--- config.mk ---
export PLATFORM = asap7
export DESIGN_NAME = bus_cycle_ctrl
export DESIGN_NICKNAME = d
export VERILOG_FILES = /design/src/rtl/bus_pkg.sv /design/src/rtl/bus_lane_steer.sv /design/src/rtl/bus_cycle_ctrl.sv
export SDC_FILE = /design/constraint.sdc
export NUM_CORES = 1
export LEC_CHECK = 0
export BUFFER_PORTS_ARGS = -buffer_cell BUFx2_ASAP7_75t_R
export CAP_MARGIN = 20
export CORE_AREA = 3 3 17.2 18.9
export CORNER = WC
export DETAILED_ROUTE_END_ITERATION = 10
export DIE_AREA = 0 0 20.2 21.9
export PLACE_DENSITY = 0.63
export SYNTH_ARGS = -nofsm -noshare
export SYNTH_HDL_FRONTEND = slang
export SYNTH_SLANG_ARGS = --single-unit
--- constraint.sdc ---
# times in ps, capacitances in fF
create_clock -name clk -period 690 [get_ports clk]
set_clock_uncertainty 10 [all_clocks]
set_input_delay 69 -clock clk [delete_from_list [all_inputs] [get_ports clk]]
set_output_delay 69 -clock clk [all_outputs]
set_load 3 [all_outputs]
--- src/rtl/bus_pkg.sv ---
// Shared types and constants for the 8086-style bus cycle controller.
// Lane encodings name the active-low BHE# level and the meaning of address bit 0.
package bus_pkg;

  localparam int ADDR_W   = 20;
  localparam int DATA_W   = 16;
  localparam int MAX_WAIT = 15;
  localparam int WAIT_W   = $clog2(MAX_WAIT + 1);

  typedef enum logic [2:0] {
    S_IDLE,
    S_T1,
    S_T2,
    S_T3,
    S_TW,
    S_T4
  } bus_state_e;

  localparam logic BHE_ON  = 1'b0;
  localparam logic BHE_OFF = 1'b1;
  localparam logic A0_ODD  = 1'b1;

endpackage

--- src/rtl/bus_lane_steer.sv ---
// Byte-lane steering for one bus cycle: BHE# generation, write-lane replication
// and read-lane extraction, including the two halves of a split odd word.
module bus_lane_steer
  import bus_pkg::*;
(
  input  logic              a0,
  input  logic              word,
  input  logic              split,
  input  logic              phase,
  input  logic [DATA_W-1:0] wdata,
  input  logic [DATA_W-1:0] rdata,
  input  logic [7:0]        asm_lo,
  output logic              bhe_n,
  output logic [DATA_W-1:0] wdata_bus,
  output logic [7:0]        rd_byte,
  output logic [DATA_W-1:0] rd_result
);

  logic       byte_mode;
  logic [7:0] wr_byte;

  always_comb begin
    // Each half of a split word behaves exactly like a byte cycle at its own address.
    byte_mode = ~word | split;
    wr_byte   = phase ? wdata[15:8] : wdata[7:0];
    rd_byte   = (a0 == A0_ODD) ? rdata[15:8] : rdata[7:0];

    if (byte_mode) begin
      bhe_n     = (a0 == A0_ODD) ? BHE_ON : BHE_OFF;
      wdata_bus = {wr_byte, wr_byte};
      rd_result = split ? {rd_byte, asm_lo} : {8'h00, rd_byte};
    end else begin
      bhe_n     = BHE_ON;
      wdata_bus = wdata;
      rd_result = rdata;
    end
  end

endmodule

--- src/rtl/bus_cycle_ctrl.sv ---
// T1-T4 bus cycle controller with wait states, timeout abort and
// odd-word splitting into two byte cycles on a 16-bit non-multiplexed bus.
module bus_cycle_ctrl
  import bus_pkg::*;
(
  input  logic              clk,
  input  logic              rst,
  input  logic              req_valid,
  output logic              req_ready,
  input  logic [ADDR_W-1:0] req_addr,
  input  logic              req_write,
  input  logic              req_word,
  input  logic [DATA_W-1:0] req_wdata,
  output logic              resp_valid,
  output logic [DATA_W-1:0] resp_rdata,
  output logic              resp_err,
  output logic [ADDR_W-1:0] mem_addr,
  output logic              ale,
  output logic              rd_n,
  output logic              wr_n,
  output logic              bhe_n,
  output logic [DATA_W-1:0] mem_wdata,
  output logic              mem_wdata_oe,
  input  logic [DATA_W-1:0] mem_rdata,
  input  logic              mem_ready
);

  bus_state_e        state_q, state_d;
  logic [ADDR_W-1:0] addr_q, addr_d;
  logic              write_q, write_d;
  logic              word_q, word_d;
  logic              split_q, split_d;
  logic              phase_q, phase_d;
  logic [DATA_W-1:0] wdata_q, wdata_d;
  logic [WAIT_W-1:0] wait_q, wait_d;
  logic [7:0]        asm_lo_q, asm_lo_d;

  logic              ale_q, ale_d;
  logic              rd_n_q, rd_n_d;
  logic              wr_n_q, wr_n_d;
  logic              bhe_n_q, bhe_n_d;
  logic              oe_q, oe_d;
  logic [ADDR_W-1:0] mem_addr_q, mem_addr_d;
  logic [DATA_W-1:0] mem_wdata_q, mem_wdata_d;
  logic              resp_valid_q, resp_valid_d;
  logic [DATA_W-1:0] resp_rdata_q, resp_rdata_d;
  logic              resp_err_q, resp_err_d;

  // Cycle being launched (IDLE, T4) or currently on the bus (T1..TW).
  logic [ADDR_W-1:0] cyc_addr;
  logic              cyc_word, cyc_split, cyc_phase;
  logic [DATA_W-1:0] cyc_wdata;

  logic              st_bhe_n;
  logic [DATA_W-1:0] st_wdata, st_rd_result;
  logic [7:0]        st_rd_byte;

  always_comb begin
    cyc_addr  = mem_addr_q;
    cyc_word  = word_q;
    cyc_split = split_q;
    cyc_phase = phase_q;
    cyc_wdata = wdata_q;
    if (state_q == S_IDLE) begin
      cyc_addr  = req_addr;
      cyc_word  = req_word;
      cyc_split = req_word & req_addr[0];
      cyc_phase = 1'b0;
      cyc_wdata = req_wdata;
    end else if (state_q == S_T4) begin
      cyc_addr  = addr_q + ADDR_W'(1);
      cyc_phase = 1'b1;
    end
  end

  bus_lane_steer u_steer (
    .a0        (cyc_addr[0]),
    .word      (cyc_word),
    .split     (cyc_split),
    .phase     (cyc_phase),
    .wdata     (cyc_wdata),
    .rdata     (mem_rdata),
    .asm_lo    (asm_lo_q),
    .bhe_n     (st_bhe_n),
    .wdata_bus (st_wdata),
    .rd_byte   (st_rd_byte),
    .rd_result (st_rd_result)
  );

  always_comb begin
    // NOTE: every _d starts from its _q so no path through the case can infer a latch.
    state_d      = state_q;
    addr_d       = addr_q;
    write_d      = write_q;
    word_d       = word_q;
    split_d      = split_q;
    phase_d      = phase_q;
    wdata_d      = wdata_q;
    wait_d       = wait_q;
    asm_lo_d     = asm_lo_q;
    ale_d        = ale_q;
    rd_n_d       = rd_n_q;
    wr_n_d       = wr_n_q;
    bhe_n_d      = bhe_n_q;
    oe_d         = oe_q;
    mem_addr_d   = mem_addr_q;
    mem_wdata_d  = mem_wdata_q;
    resp_valid_d = 1'b0;
    resp_rdata_d = resp_rdata_q;
    resp_err_d   = resp_err_q;

    case (state_q)
      S_IDLE: begin
        if (req_valid) begin
          addr_d      = req_addr;
          write_d     = req_write;
          word_d      = req_word;
          split_d     = cyc_split;
          wdata_d     = req_wdata;
          phase_d     = 1'b0;
          state_d     = S_T1;
          ale_d       = 1'b1;
          mem_addr_d  = cyc_addr;
          bhe_n_d     = st_bhe_n;
          mem_wdata_d = st_wdata;
          wait_d      = '0;
        end
      end
      S_T1: begin
        state_d = S_T2;
        ale_d   = 1'b0;
        rd_n_d  = write_q;
        wr_n_d  = ~write_q;
        oe_d    = write_q;
      end
      S_T2: state_d = S_T3;
      S_T3, S_TW: begin
        if (mem_ready) begin
          state_d = S_T4;
          rd_n_d  = 1'b1;
          wr_n_d  = 1'b1;
          oe_d    = 1'b0;
          if (split_q && !phase_q) begin
            asm_lo_d = st_rd_byte;
          end else begin
            resp_valid_d = 1'b1;
            resp_err_d   = 1'b0;
            resp_rdata_d = write_q ? '0 : st_rd_result;
          end
        end else if (wait_q == WAIT_W'(MAX_WAIT)) begin
          state_d      = S_T4;
          rd_n_d       = 1'b1;
          wr_n_d       = 1'b1;
          oe_d         = 1'b0;
          resp_valid_d = 1'b1;
          resp_err_d   = 1'b1;
          resp_rdata_d = '0;
        end else begin
          state_d = S_TW;
          wait_d  = wait_q + 1'b1;
        end
      end
      S_T4: begin
        // A response issued on entry to T4 means nothing is left to run.
        if (resp_valid_q) begin
          state_d = S_IDLE;
        end else begin
          state_d     = S_T1;
          phase_d     = 1'b1;
          ale_d       = 1'b1;
          mem_addr_d  = cyc_addr;
          bhe_n_d     = st_bhe_n;
          mem_wdata_d = st_wdata;
          wait_d      = '0;
        end
      end
      default: state_d = S_IDLE;
    endcase
  end

  always_ff @(posedge clk) begin
    // NOTE: sequential state uses non-blocking assignments so every flop samples pre-edge values.
    if (rst) begin
      state_q      <= S_IDLE;
      addr_q       <= '0;
      write_q      <= 1'b0;
      word_q       <= 1'b0;
      split_q      <= 1'b0;
      phase_q      <= 1'b0;
      wdata_q      <= '0;
      wait_q       <= '0;
      asm_lo_q     <= '0;
      ale_q        <= 1'b0;
      rd_n_q       <= 1'b1;
      wr_n_q       <= 1'b1;
      bhe_n_q      <= BHE_OFF;
      oe_q         <= 1'b0;
      mem_addr_q   <= '0;
      mem_wdata_q  <= '0;
      resp_valid_q <= 1'b0;
      resp_rdata_q <= '0;
      resp_err_q   <= 1'b0;
    end else begin
      state_q      <= state_d;
      addr_q       <= addr_d;
      write_q      <= write_d;
      word_q       <= word_d;
      split_q      <= split_d;
      phase_q      <= phase_d;
      wdata_q      <= wdata_d;
      wait_q       <= wait_d;
      asm_lo_q     <= asm_lo_d;
      ale_q        <= ale_d;
      rd_n_q       <= rd_n_d;
      wr_n_q       <= wr_n_d;
      bhe_n_q      <= bhe_n_d;
      oe_q         <= oe_d;
      mem_addr_q   <= mem_addr_d;
      mem_wdata_q  <= mem_wdata_d;
      resp_valid_q <= resp_valid_d;
      resp_rdata_q <= resp_rdata_d;
      resp_err_q   <= resp_err_d;
    end
  end

  assign req_ready    = (state_q == S_IDLE) && !rst;
  assign resp_valid   = resp_valid_q;
  assign resp_rdata   = resp_rdata_q;
  assign resp_err     = resp_err_q;
  assign mem_addr     = mem_addr_q;
  assign ale          = ale_q;
  assign rd_n         = rd_n_q;
  assign wr_n         = wr_n_q;
  assign bhe_n        = bhe_n_q;
  assign mem_wdata    = mem_wdata_q;
  assign mem_wdata_oe = oe_q;

endmodule

# --- Word-level counts from Yosys, hierarchy flattened ---
# Cells that the tools add are included.
word_totals:
  regBits: 114
  inputBits: 58
  wordCells: 111
op_classes:
  n_reduce_logical: 19
  add_sub_neg: 2
  n_bitwise: 5
  muxes: 54
  eq_ne: 12
ops:
  columns: ["op", "count"]
  rows:
  - ["$mux 16", 10]
  - ["$mux 20", 4]
  - ["$pmux 20 s2", 1]
  - ["$pmux 16 s2", 1]
  - ["$mux 1", 23]
  - ["$add 20x1->20 const B", 1]
  - ["$mux 4", 4]
  - ["$mux 8", 2]
  - ["$pmux 3 s5", 1]
  - ["$pmux 4 s3", 1]
  - ["$reduce_and 3->1", 4]
  - ["$ne 2x2->1 const B", 5]
  - ["$pmux 1 s2", 5]
  - ["$eq 3x2->1 const B", 2]
  - ["$eq 3x3->1 const B", 2]
  - ["$reduce_bool 2->1", 3]
  - ["$reduce_bool 3->1", 2]
  - ["$reduce_and 5->1", 1]
  - ["$add 4x1->4 const B", 1]
  - ["$eq 4x4->1 const B", 1]
  - ["$reduce_and 2->1", 2]
  - ["$reduce_or 2->1", 2]
  - ["$eq 3x1->1 const B", 1]
  - ["$logic_not 3->1", 1]
  - ["other kinds (8)", 12]

# --- Longest topological paths before layout ---
# Gate-level depths: netlist (run 1).
depth:
  ltp_word: 9
  mapped_depth: 8
  mapped_depth_nobuf: 5

# --- Cells and area by module ---
# Synthesis (run 1) repeated with hierarchy kept, for this count alone.
unflattened:
  cells_unflattened: 754
  area_unflattened_um2: 91.839
by_module_without_submodules:
  columns: ["mod", "cells_per_inst", "instances", "seq_area_each_um2", "area_per_inst_um2"]
  rows:
  - ["bus_cycle_ctrl", 654, 1, 33.242, 81.371]
  - ["bus_lane_steer", 100, 1, 0.000, 10.468]

# --- Worst setup path after synthesis (run 1) ---
# Ideal clock, no wire load.
synth_timing:
  path_type: "reg-to-reg"
  from: "register addr_q[3]"
  to: "register mem_addr_q[16], in the netlist mem_addr[16]"
  setup_slack_ps: 182.8
  t_arrival_ps: 469.9
  stages_incl_launch_ff: 9
  setup_time_ps: 27.3
  path_cell_list: "DFFHQNx1 -> OR5x1 -> BUFx3 -> OR4x1 -> BUFx6f -> OR3x1 -> XOR2x2 -> AO32x1 -> BUFx3"
synth_between:
  elab_chain_len: 5
  word_cells_on_any_way: 6
  classes_between: "1 x add/sub; 5 x mux"
synth_lines:
  columns: ["item", "line", "rtl"]
  rows:
  - ["start, declared", "bus_cycle_ctrl.sv:29", "logic [ADDR_W-1:0] addr_q, addr_d;"]
  - ["start signal, assigned", "bus_cycle_ctrl.sv:205", "addr_q <= addr_d;"]
  - ["$add 20x1->20 (*)", "bus_cycle_ctrl.sv:71", "cyc_addr = addr_q + ADDR_W'(1);"]
  - ["$mux 20 (*)", "bus_cycle_ctrl.sv:70", "end else if (state_q == S_T4) begin"]
  - ["$mux 20 (*)", "bus_cycle_ctrl.sv:64", "if (state_q == S_IDLE) begin"]
  - ["$mux 20 (on tied branches)", "bus_cycle_ctrl.sv:165, bus_cycle_ctrl.sv:114", null]
  - ["$pmux 20 s2 (*)", "bus_cycle_ctrl.sv:112", "case (state_q)"]
  - ["end signal, assigned", "bus_cycle_ctrl.sv:218", "mem_addr_q <= mem_addr_d;"]
  - ["end, declared", "bus_cycle_ctrl.sv:43", "logic [ADDR_W-1:0] mem_addr_q, mem_addr_d;"]
# Mark *: on every way between the ends. The rest lies on a longest branch, timed or not. The select of a mux whose other input is x is not followed.
# A chain may end at the register's enable or synchronous reset.

# --- Worst setup path after layout (run 1) ---
layout_timing:
  from: "register state_q[2]"
  to: "output req_ready"
layout_between:
  elab_chain_len: 2
layout_lines:
  columns: ["item", "line", "rtl"]
  rows:
  - ["start, declared", "bus_cycle_ctrl.sv:28", "bus_state_e state_q, state_d;"]
  - ["start signal, assigned", "bus_cycle_ctrl.sv:204", "state_q <= state_d;"]
  - ["$logic_not 3->1", "bus_cycle_ctrl.sv:226", "assign req_ready = (state_q == S_IDLE) && !rst;"]
  - ["$logic_and 1x1->1", "bus_cycle_ctrl.sv:226", null]
  - ["end, declared", "bus_cycle_ctrl.sv:9", "output logic req_ready,"]
# Every way passes these cells.

==> results by group, run 1 <==
Critical path
  • Maximum fanout along the worst path: 19
  • Launch point of the worst path: state_q[2]
  • R2R Path Start: state_q[2]
  • Critical path class: reg -> out
  • Setup slack, reg-to-reg: roughly 100 ps
  • Element type at the critical path end: output port
  • Startpoint types: register
  • Cell mode on critical path: BUFx2
  • Worst EP arrival: around 520 ps
  • CP max stage delay: between 150 and 200 ps
  • Critical path, cell by cell: AND3x1 > BUFx2 > AND2x2 > BUFx2
  • CP Data Required Time: 611 ps
  • Worst path slowest cell: DFFHQNx1

Final layout
  • Share of cells above drive strength 1: between 40 and 50%
  • Synth-to-Final Area Change: 12.7%
  • Commonest cells after routing, fill and taps aside: 174 x BUFx2, 114 x DFFHQNx1, 72 x INVx1, 71 x OA211x2, 70 x NAND2x1
  • Commonest non-fill, non-tap cell in the layout: BUFx2
  • Final nets: 909
  • Fillcell total: between 1,000 and 1,500
  • Antenna diodes: 0

Power
  • P_leak: between 1000 and 1500 nW
  • Pwr Total: roughly 0.00064 W
  • Maximum vdd drop: 1540 uV
  • Pwr Density: around 5800 nW/um^2

Clock tree
  • CTS tree: built
  • Clock transition at the registers of the reported paths: between 20 and 25 ps
  • Clk sinks: approximately 110
  • H-tree levels: 4
  • CTS Hold Bufs: 42
  • Insertion delay to the later sink of the worst-skew pair: 123 ps
  • Post-CTS Setup Bufs: 0
  • PostCTS Resize Cnt: 0
  • Total CTS buffers: 17
  • Clock Path Buffers: 2
  • CTS Root Cell: BUFx4

Yosys
  • Synthesized area per cell: between 0.1 and 0.15 sq um
  • Biggest area consumer among synthesized cells: DFFHQNx1
  • Syn. warnings: 1
  • Post-synthesis sequential area ratio: 33.8%
  • Synth Instances: roughly 790
  • Seq cells post-synth: 114
  • Post-synth top flop: DFFHQNx1
  • Async SR Flop Fraction: 0%
  • Synth cell types: 33
  • Synth Cell Area: between 90 and 100 sq um
  • Post-synth net total: between 800 and 900
  • Ranking of synthesized cells by area: DFFHQNx1 34%, BUFx2 9.2%, OA211x2 8.4%
  • Yosys top cell area share: between 30% and 40%

GRT
  • Number of global-route vias before repair: about 6,700
  • Pin count of the biggest net entering global routing: ~70
  • GR Util All Layers: ~6.4%
  • Grt ovf: 0
  • First-pass GRT wire length: around 3.6 mm

Timing
  • Final hold viol count: 0
  • Tmin final: slightly above 600 ps
  • Max-slew violations: 0
  • Actual slew at the worst max-slew pin: 268 ps
  • Slew margin rel.: around 16%
  • RSZ-0062 raised after global routing: false
  • Final setup fails: 0
  • Final setup TNS: 0 ps
  • Maximum operating frequency: between 1500 and 2000 MHz
  • Hold Slack: between 4 and 5 ps
  • Final WS setup: roughly 86 ps
  • Final period utilization: between 80% and 90%

Floorplanning
  • Io pins: ~120
  • Die Y: about 22 microns
  • Chip width: a little over 20 microns
  • Full die area: around 440 sq um
  • Core ar.: ~220 sq um
  • Starting Density: 44.4%
  • FP Rows: 58

Placement
  • GP Congestion: 0.541
  • Port bufs: 117
  • Pre-CTS WS: around 120 ps
  • Post-DP HPWL: 1.69 mm

Drt
  • First drt pass iteration count: 4
  • Routed length per instance: roughly 2.5 microns
  • Detailed Route Iter0 Violations: 170
  • ANT nets after route: 0
  • DRC Markers: 0
  • Vias/cell: roughly 7.5
  • Total number of vias: 7,341
  • Routed WL: about 2.4 mm

Min path
  • Hold WC Path Type: in -> reg
  • Hold_sp: req_addr[16]

Status
  • Run status: completed

Job
  • Maxcap violations: 0
[metal layers]
layer  vias up  global-route usage [%]  wire, microns
M1        2850                       -              -
M4          94                    3.24            244
M2        4016                    13.2            926
M3         381                    12.3           1140
M7           -                       0              0
M6           0                       0              0
M5           0                    2.36            108
[cell usage after synthesis, types with 8 or more instances]
library cell,number
AO221x1,14
BUFx2,124
AO21x1,48
OR4x1,8
AO211x2,8
DFFHQNx1,114
AND4x1,9
AOI22x1,8
INVx1,73
AO32x1,19
AND3x1,11
OR3x1,24
OA21x2,37
NOR2x1,33
OA22x2,8
AOI221x1,23
OAI21x1,12
OA211x2,71
OR2x2,21
AND2x2,19
NAND2x1,70
XOR2x2,9
[logic make-up after synthesis]
kind of cell | synth area share (%)
AO/OA/AOI/OAI | 32.8
XOR/XNOR | 1.63
buffers and inverters | 12.8
flip-flops | 33.8
AND/OR/NAND/NOR | 19.0
[worst paths after layout]
| path | end | depth (start not counted) |
|---|---|---|
| setup / recovery | req_ready | 4 |
| hold / removal | addr_q[16] | 4 |
| setup reg to reg | mem_wdata[10] | 6 |
| hold reg to reg | mem_wdata[9] | 1 |
[metrics by stage]
| stage | utilization (%) | cell area [sq um] | std cells |
|---|---|---|---|
| after floorplan | - | 98.4 | 787 |
| after global placement | 45.9 | 102 | 902 |
| after detailed placement | 45.9 | 102 | 902 |
| after CTS | 49.9 | 111 | 975 |
| after global routing | 50.0 | 111 | 979 |
| final | 50.0 | 111 | 979 |
[state kept, by name, indices dropped and copies added (netlist names)]
signal and count:
addr_q 20, ale 1, asm_lo_q 8, bhe_n 1, mem_addr 20, mem_wdata 16, mem_wdata_oe 1, phase_q 1
rd_n 1, resp_err 1, resp_rdata 16, resp_valid 1, split_q 1, state_q 3, wait_q 4, wdata_q 16
word_q 1, wr_n 1, write_q 1
[worst max-delay path: cells and delay by family (launching register included)]
family,cells,cell delay (ps)
flip-flops,1,151
AND/OR/NAND/NOR,2,129
buffers and inverters,2,114
[layout make-up]
cell class,count,area [sq um],share of cell area (%)
Multi-Input combinational cell,472,52.5,47.4
Clock buffer,26,5.42,4.89
Sequential cell,114,33.2,30.0
Inverter,73,3.22,2.91
Clock inverter,5,0.365,0.329
Tap cell,116,3.38,3.05
Timing Repair Buffer,173,12.7,11.4
[where the power goes]
group          internal [W]  total, W  switching [W]
clock network      0.000131  0.000197      0.0000661
registers          0.000194  0.000215      0.0000199
logic              0.000104  0.000226       0.000122
Note: power is estimated with default switching activity, not from simulation.
==> run 2: changes to the inputs <==
==> constraint.sdc (replaced) <==
# times in ps, capacitances in fF
create_clock -name clk -period 690 [get_ports clk]
set_clock_uncertainty 10 [all_clocks]
set_input_delay 138 -clock clk [delete_from_list [all_inputs] [get_ports clk]]
set_output_delay 138 -clock clk [all_outputs]
set_load 3 [all_outputs]
==> run 2 against run 1 <==
  * Design area is 3.0% lower
  * Core utilization is 1.5 points lower
  * Critical path depth stayed put
  * Maximum frequency is 6.6% lower
  * Critical endpoint unchanged
  * Largest cell class unchanged
  * Setup slack worse by 42 ps
==> results by group, run 2 (synthesis results as in run 1) <==
Power
  • P_leak: ~1300 nW
  • Net Sw Frac: 32.7%
  • Combinational share of power: about 35%
  • Pwr Total: 0.000629 W
  • Clock network fraction of total power: just over 30%
  • Switch Pwr: between 0.0002 and 0.00025 W
  • Sequential fraction of design power: between 30 and 40%
  • Maximum vdd drop: about 1800 uV
  • Pwr Density: 5850 nW/um^2
  • Int Power: roughly 0.00042 W

Drt
  • Routed length per instance: 2.58 microns
  • ANT nets after route: 0
  • DRC Markers: 0
  • First drt pass iteration count: 4
  • Vias/cell: ~7.6
  • Detailed Route Iter0 Violations: 173
  • Total number of vias: 7,152
  • Routed WL: 2.41 mm

Timing
  • Maximum operating frequency: ~1500 MHz
  • Final setup fails: 0
  • Final hold viol count: 0
  • RSZ-0062 raised after global routing: false
  • Actual slew at the worst max-slew pin: around 250 ps
  • Tmin final: around 650 ps
  • Max-slew violations: 0
  • Final period utilization: 93.6%
  • Final setup TNS: 0 ps
  • Slew margin rel.: between 20% and 30%

GRT
  • M2 Use GR: a little over an eighth
  • GR Util M3: between 10% and 20%
  • First-pass GRT wire length: between 3 and 4 mm
  • GR Util All Layers: 6.40%
  • Number of global-route vias before repair: approximately 6,700
  • GR peak layer: M2
  • M4 global-route usage: between 3 and 4%
  • Pin count of the biggest net entering global routing: 83
  • Grt ovf: 0

Critical path
  • Startpoint types: register
  • Critical path class: reg -> out
  • Worst r2r path cells: 6
  • Element type at the critical path end: output port
  • CP Data Required Time: about 540 ps
  • Maximum fanout along the worst path: 18
  • Worst EP arrival: approximately 500 ps

Final layout
  • Share of cells above drive strength 1: 41.5%
  • Antenna diodes: 0
  • Final nets: between 800 and 900
  • Synth-to-Final Area Change: 9.26%
  • Commonest non-fill, non-tap cell in the layout: BUFx2
  • Final instance area: 107 sq um
  • Commonest cells after routing, fill and taps aside: 128 x BUFx2, 113 x DFFHQNx1, 72 x INVx1, 71 x OA211x2, 70 x NAND2x1

Placement
  • GP Congestion: 0.531
  • Port bufs: between 100 and 150
  • Placed Area: ~100 sq um
  • Post-DP HPWL: 1.72 mm

Floorplanning
  • Die Y: ~22 microns
  • FP Rows: 58
  • Full die area: about 440 sq um
  • Core ar.: approximately 220 sq um
  • Starting Density: approximately 44%
  • Io pins: about 120
  • Chip width: about 20 microns

Clock tree
  • Total CTS buffers: 17
  • Clock transition at the registers of the reported paths: 22 ps
  • H-tree levels: 4
  • Clock Path Buffers: 2
  • Post-CTS Setup Bufs: 0
  • CTS tree: built
  • Insertion delay to the later sink of the worst-skew pair: ~120 ps
  • Clk sinks: about 110
  • PostCTS Resize Cnt: 0
  • CTS Hold Bufs: 0
  • CTS Root Cell: BUFx4

Job
  • Maxcap violations: 0

Status
  • Run status: completed

Min path
  • Hold depth: 3
  • Hold WC Path Type: in -> reg
run 2: routing by layer:
metal,up-vias,routed length (microns)
M7,-,0
M6,0,0
M5,0,116
M4,84,258
M3,414,1130
M2,3893,904
M1,2761,-
run 2: final cells by class:
cell class | instances | area, sq um
flip-flops and latches | 114 | 33.3
inverters | 73 | 3.22
clock buffers | 27 | 5.31
clock inverters | 5 | 0.365
fillers | 1142 | 114
well taps | 116 | 3.38
repair buffers | 128 | 9.43
multi-input cells | 472 | 52.5
run 2: worst paths after layout:
| check | end | slack [ps] | from |
|---|---|---|---|
| max | req_ready | 44 | state_q[0] |
| min | mem_addr[18] | 49 | req_addr[18] |
| max reg2reg | resp_rdata[6] | 115 | state_q[1] |
| min reg2reg | mem_wdata[14] | 81 | mem_wdata[14] |
run 2: metrics by stage:
stage / cells / hold slack [ps] / util, % / setup WS, ps
2_1_floorplan: 787 / 76.0 / - / 183
3_3_place_gp: 903 / 79.8 / 46.0 / 119
3_5_place_dp: 903 / 78.7 / 46.0 / 110
4_1_cts: 935 / 47.5 / 48.5 / 12.7
5_1_grt: 935 / 45.9 / 48.5 / 12.7
6_report: 935 / 49.2 / 48.5 / 43.9
run 2: critical path, cell delays in order (launching register included):
cell,delay (ps)
DFFHQNx1,135
AND3x1,76
BUFx2,74
AND2x2,48
BUFx2,36
run 2: power by group through the flow:
stage | logic (W) | registers [W] | clock network, W
6_report | 0.000223 | 0.000215 | 0.000192
4_1_cts | 0.000224 | 0.000215 | 0.000193
3_5_place_dp | 0.000223 | 0.000220 | 0
3_3_place_gp | 0.000222 | 0.000219 | 0
5_1_grt | 0.000235 | 0.000216 | 0.000199
2_1_floorplan | 0.000200 | 0.000215 | 0
==> run 3: changes to the inputs <==
==> constraint.sdc (replaced) <==
# times in ps, capacitances in fF
create_clock -name clk -period 690 [get_ports clk]
set_clock_uncertainty 10 [all_clocks]
set_input_delay 0 -clock clk [delete_from_list [all_inputs] [get_ports clk]]
set_output_delay 0 -clock clk [all_outputs]
set_load 3 [all_outputs]
==> run 3 against run 2 <==
  * First-iteration DRC count up 36%
  * Maximum frequency up 7.1%
  * Setup slack improved by 43 ps
  * Non-clock buffer count up 212
  * Critical endpoint is now resp_rdata[10]
  * Critical path type is now reg -> reg
  * Clock power down 3%
==> results by group, run 3 (synthesis results as in run 1) <==
Drt
  • First drt pass iteration count: 4
  • DRC Markers: 0
  • Routed WL: 2.60 mm
  • Total number of vias: roughly 8,200
  • Routed length per instance: 2.27 microns
  • ANT nets after route: 0
  • Vias/cell: around 7.1
  • Detailed Route Iter0 Violations: 236

Timing
  • Final period utilization: between 80 and 90%
  • RSZ-0062 raised after global routing: false
  • Max-slew violations: 0
  • Final setup TNS: 0 ps
  • Final hold viol count: 0
  • Final setup fails: 0
  • Final WS setup: approximately 87 ps
  • Maximum operating frequency: 1660 MHz
  • Tmin final: between 600 and 700 ps
  • Actual slew at the worst max-slew pin: 268 ps
  • Slew margin rel.: 16.3%

Job
  • Maxcap violations: 0

GRT
  • GR Util All Layers: about 7%
  • Number of global-route vias before repair: approximately 7,600
  • GR peak layer: M3
  • Grt ovf: 0
  • GR Util M3: between 10% and 20%
  • First-pass GRT wire length: 3.92 mm
  • M2 Use GR: a little over an eighth
  • M4 global-route usage: 3.30%
  • Pin count of the biggest net entering global routing: 84

Critical path
  • Buf/Inv on CP: 4
  • Element type at the critical path end: register
  • Worst path slowest cell: DFFHQNx1
  • CP max stage delay: 136 ps
  • Critical path class: reg -> reg
  • Critical path, cell by cell: INVx1 > OR4x1 > NAND3x1 > BUFx2 > AOI22x1 > BUFx2 > AOI221x1 > BUFx2
  • Top Family by Delay on Critical Path: buffers and inverters
  • R2R Path Start: state_q[1]
  • Setup slack, reg-to-reg: a little under 90 ps
  • Maximum fanout along the worst path: 20
  • Worst EP arrival: approximately 700 ps
  • Launch point of the worst path: state_q[1]
  • Startpoint types: register
  • CP Data Required Time: slightly below 800 ps
  • Cell mode on critical path: BUFx2

Clock tree
  • Clock transition at the registers of the reported paths: ~20 ps
  • Clk sinks: ~110
  • PostCTS Resize Cnt: 0
  • CTS tree: built
  • Total CTS buffers: 17
  • Insertion delay to the later sink of the worst-skew pair: around 120 ps
  • CTS Root Cell: BUFx4
  • Clock Path Buffers: 2
  • H-tree levels: 4

Floorplanning
  • Die Y: about 22 microns
  • Core ar.: 222 sq um
  • Chip width: 20.2 microns
  • Io pins: 118
  • Starting Density: between 40% and 50%
  • Full die area: around 440 sq um
  • FP Rows: 58

Final layout
  • Antenna diodes: 0
  • Register area: roughly 33 sq um
  • Final nets: ~1,100
  • Share of cells above drive strength 1: 53.4%
  • Commonest non-fill, non-tap cell in the layout: BUFx2
  • Synth-to-Final Area Change: 24.8%
  • Footprint of the multi-input gates: around 53 sq um
  • Fillcell total: 1,084
  • Commonest cells after routing, fill and taps aside: 339 x BUFx2, 114 x DFFHQNx1, 72 x INVx1, 71 x OA211x2, 70 x NAND2x1

Placement
  • Post-DP HPWL: between 1.5 and 2 mm
  • GP Congestion: 0.543
  • Pre-CTS WS: ~120 ps
  • Port bufs: roughly 120

Min path
  • Hold WC Path Type: in -> reg
  • Hold_sp: rst

Power
  • Pwr Density: about 5300 nW/um^2
  • P_leak: roughly 1500 nW
  • Maximum vdd drop: ~1900 uV

Status
  • Run status: completed
-- run 3: changes by cell type in the layout (fill, tap and decap cells not counted), sizes merged --
| cell | before | now |
|---|---|---|
| BUF | 155 | 367 |
-- run 3: worst paths after layout --
path | to | depth (start not counted)
max | resp_rdata[10] | 8
min | addr_q[16] | 4
max reg2reg | resp_rdata[10] | 8
min reg2reg | mem_wdata[8] | 1
-- run 3: area by class of cell --
class / instances / share of cell area [%]
Multi-Input combinational cell: 472 / 42.8
Tap cell: 116 / 2.76
Sequential cell: 114 / 27.1
Clock inverter: 5 / 0.297
Inverter: 73 / 2.63
Timing Repair Buffer: 340 / 20.2
Clock buffer: 27 / 4.20
-- run 3: repair_timing --
action	CTS	global route
setup buffers	0	0
hold buffers	187	27
endpoints found under the hold margin	106	27
-- run 3: tightest hold or removal path, cell delays in order --
cell and delay, ps:
BUFx2 20, BUFx3 29, BUFx2 68, NOR2x1 34
-- run 3: per-layer routing --
metal / up-vias / routed length [microns]
M5: 0 / 103
M7: - / 0
M1: 3185 / -
M6: 0 / 0
M3: 478 / 1300
M4: 93 / 287
M2: 4435 / 910
-- run 3: report_power, final --
group	switching [W]	leakage (nW)	internal, W	total (W)
combinational	0.000129	1090	0.000120	0.000250
clock	0.0000657	110	0.000122	0.000187
sequential	0.0000202	309	0.000194	0.000215
total	0.000214	1510	0.000436	0.000652
-- run 3: metrics by stage --
stage	instances	power, W	util, %	hold slack, ps	cell area [sq um]
after global placement	901	0.000440	45.9	41.4	102
final	1147	0.000652	55.4	1.58	123
after floorplan	787	0.000415	-	7.17	98.4
after global routing	1147	0.000674	55.4	0.559	123
after detailed placement	901	0.000443	45.9	42.3	102
after CTS	1120	0.000651	54.5	-8.59	121
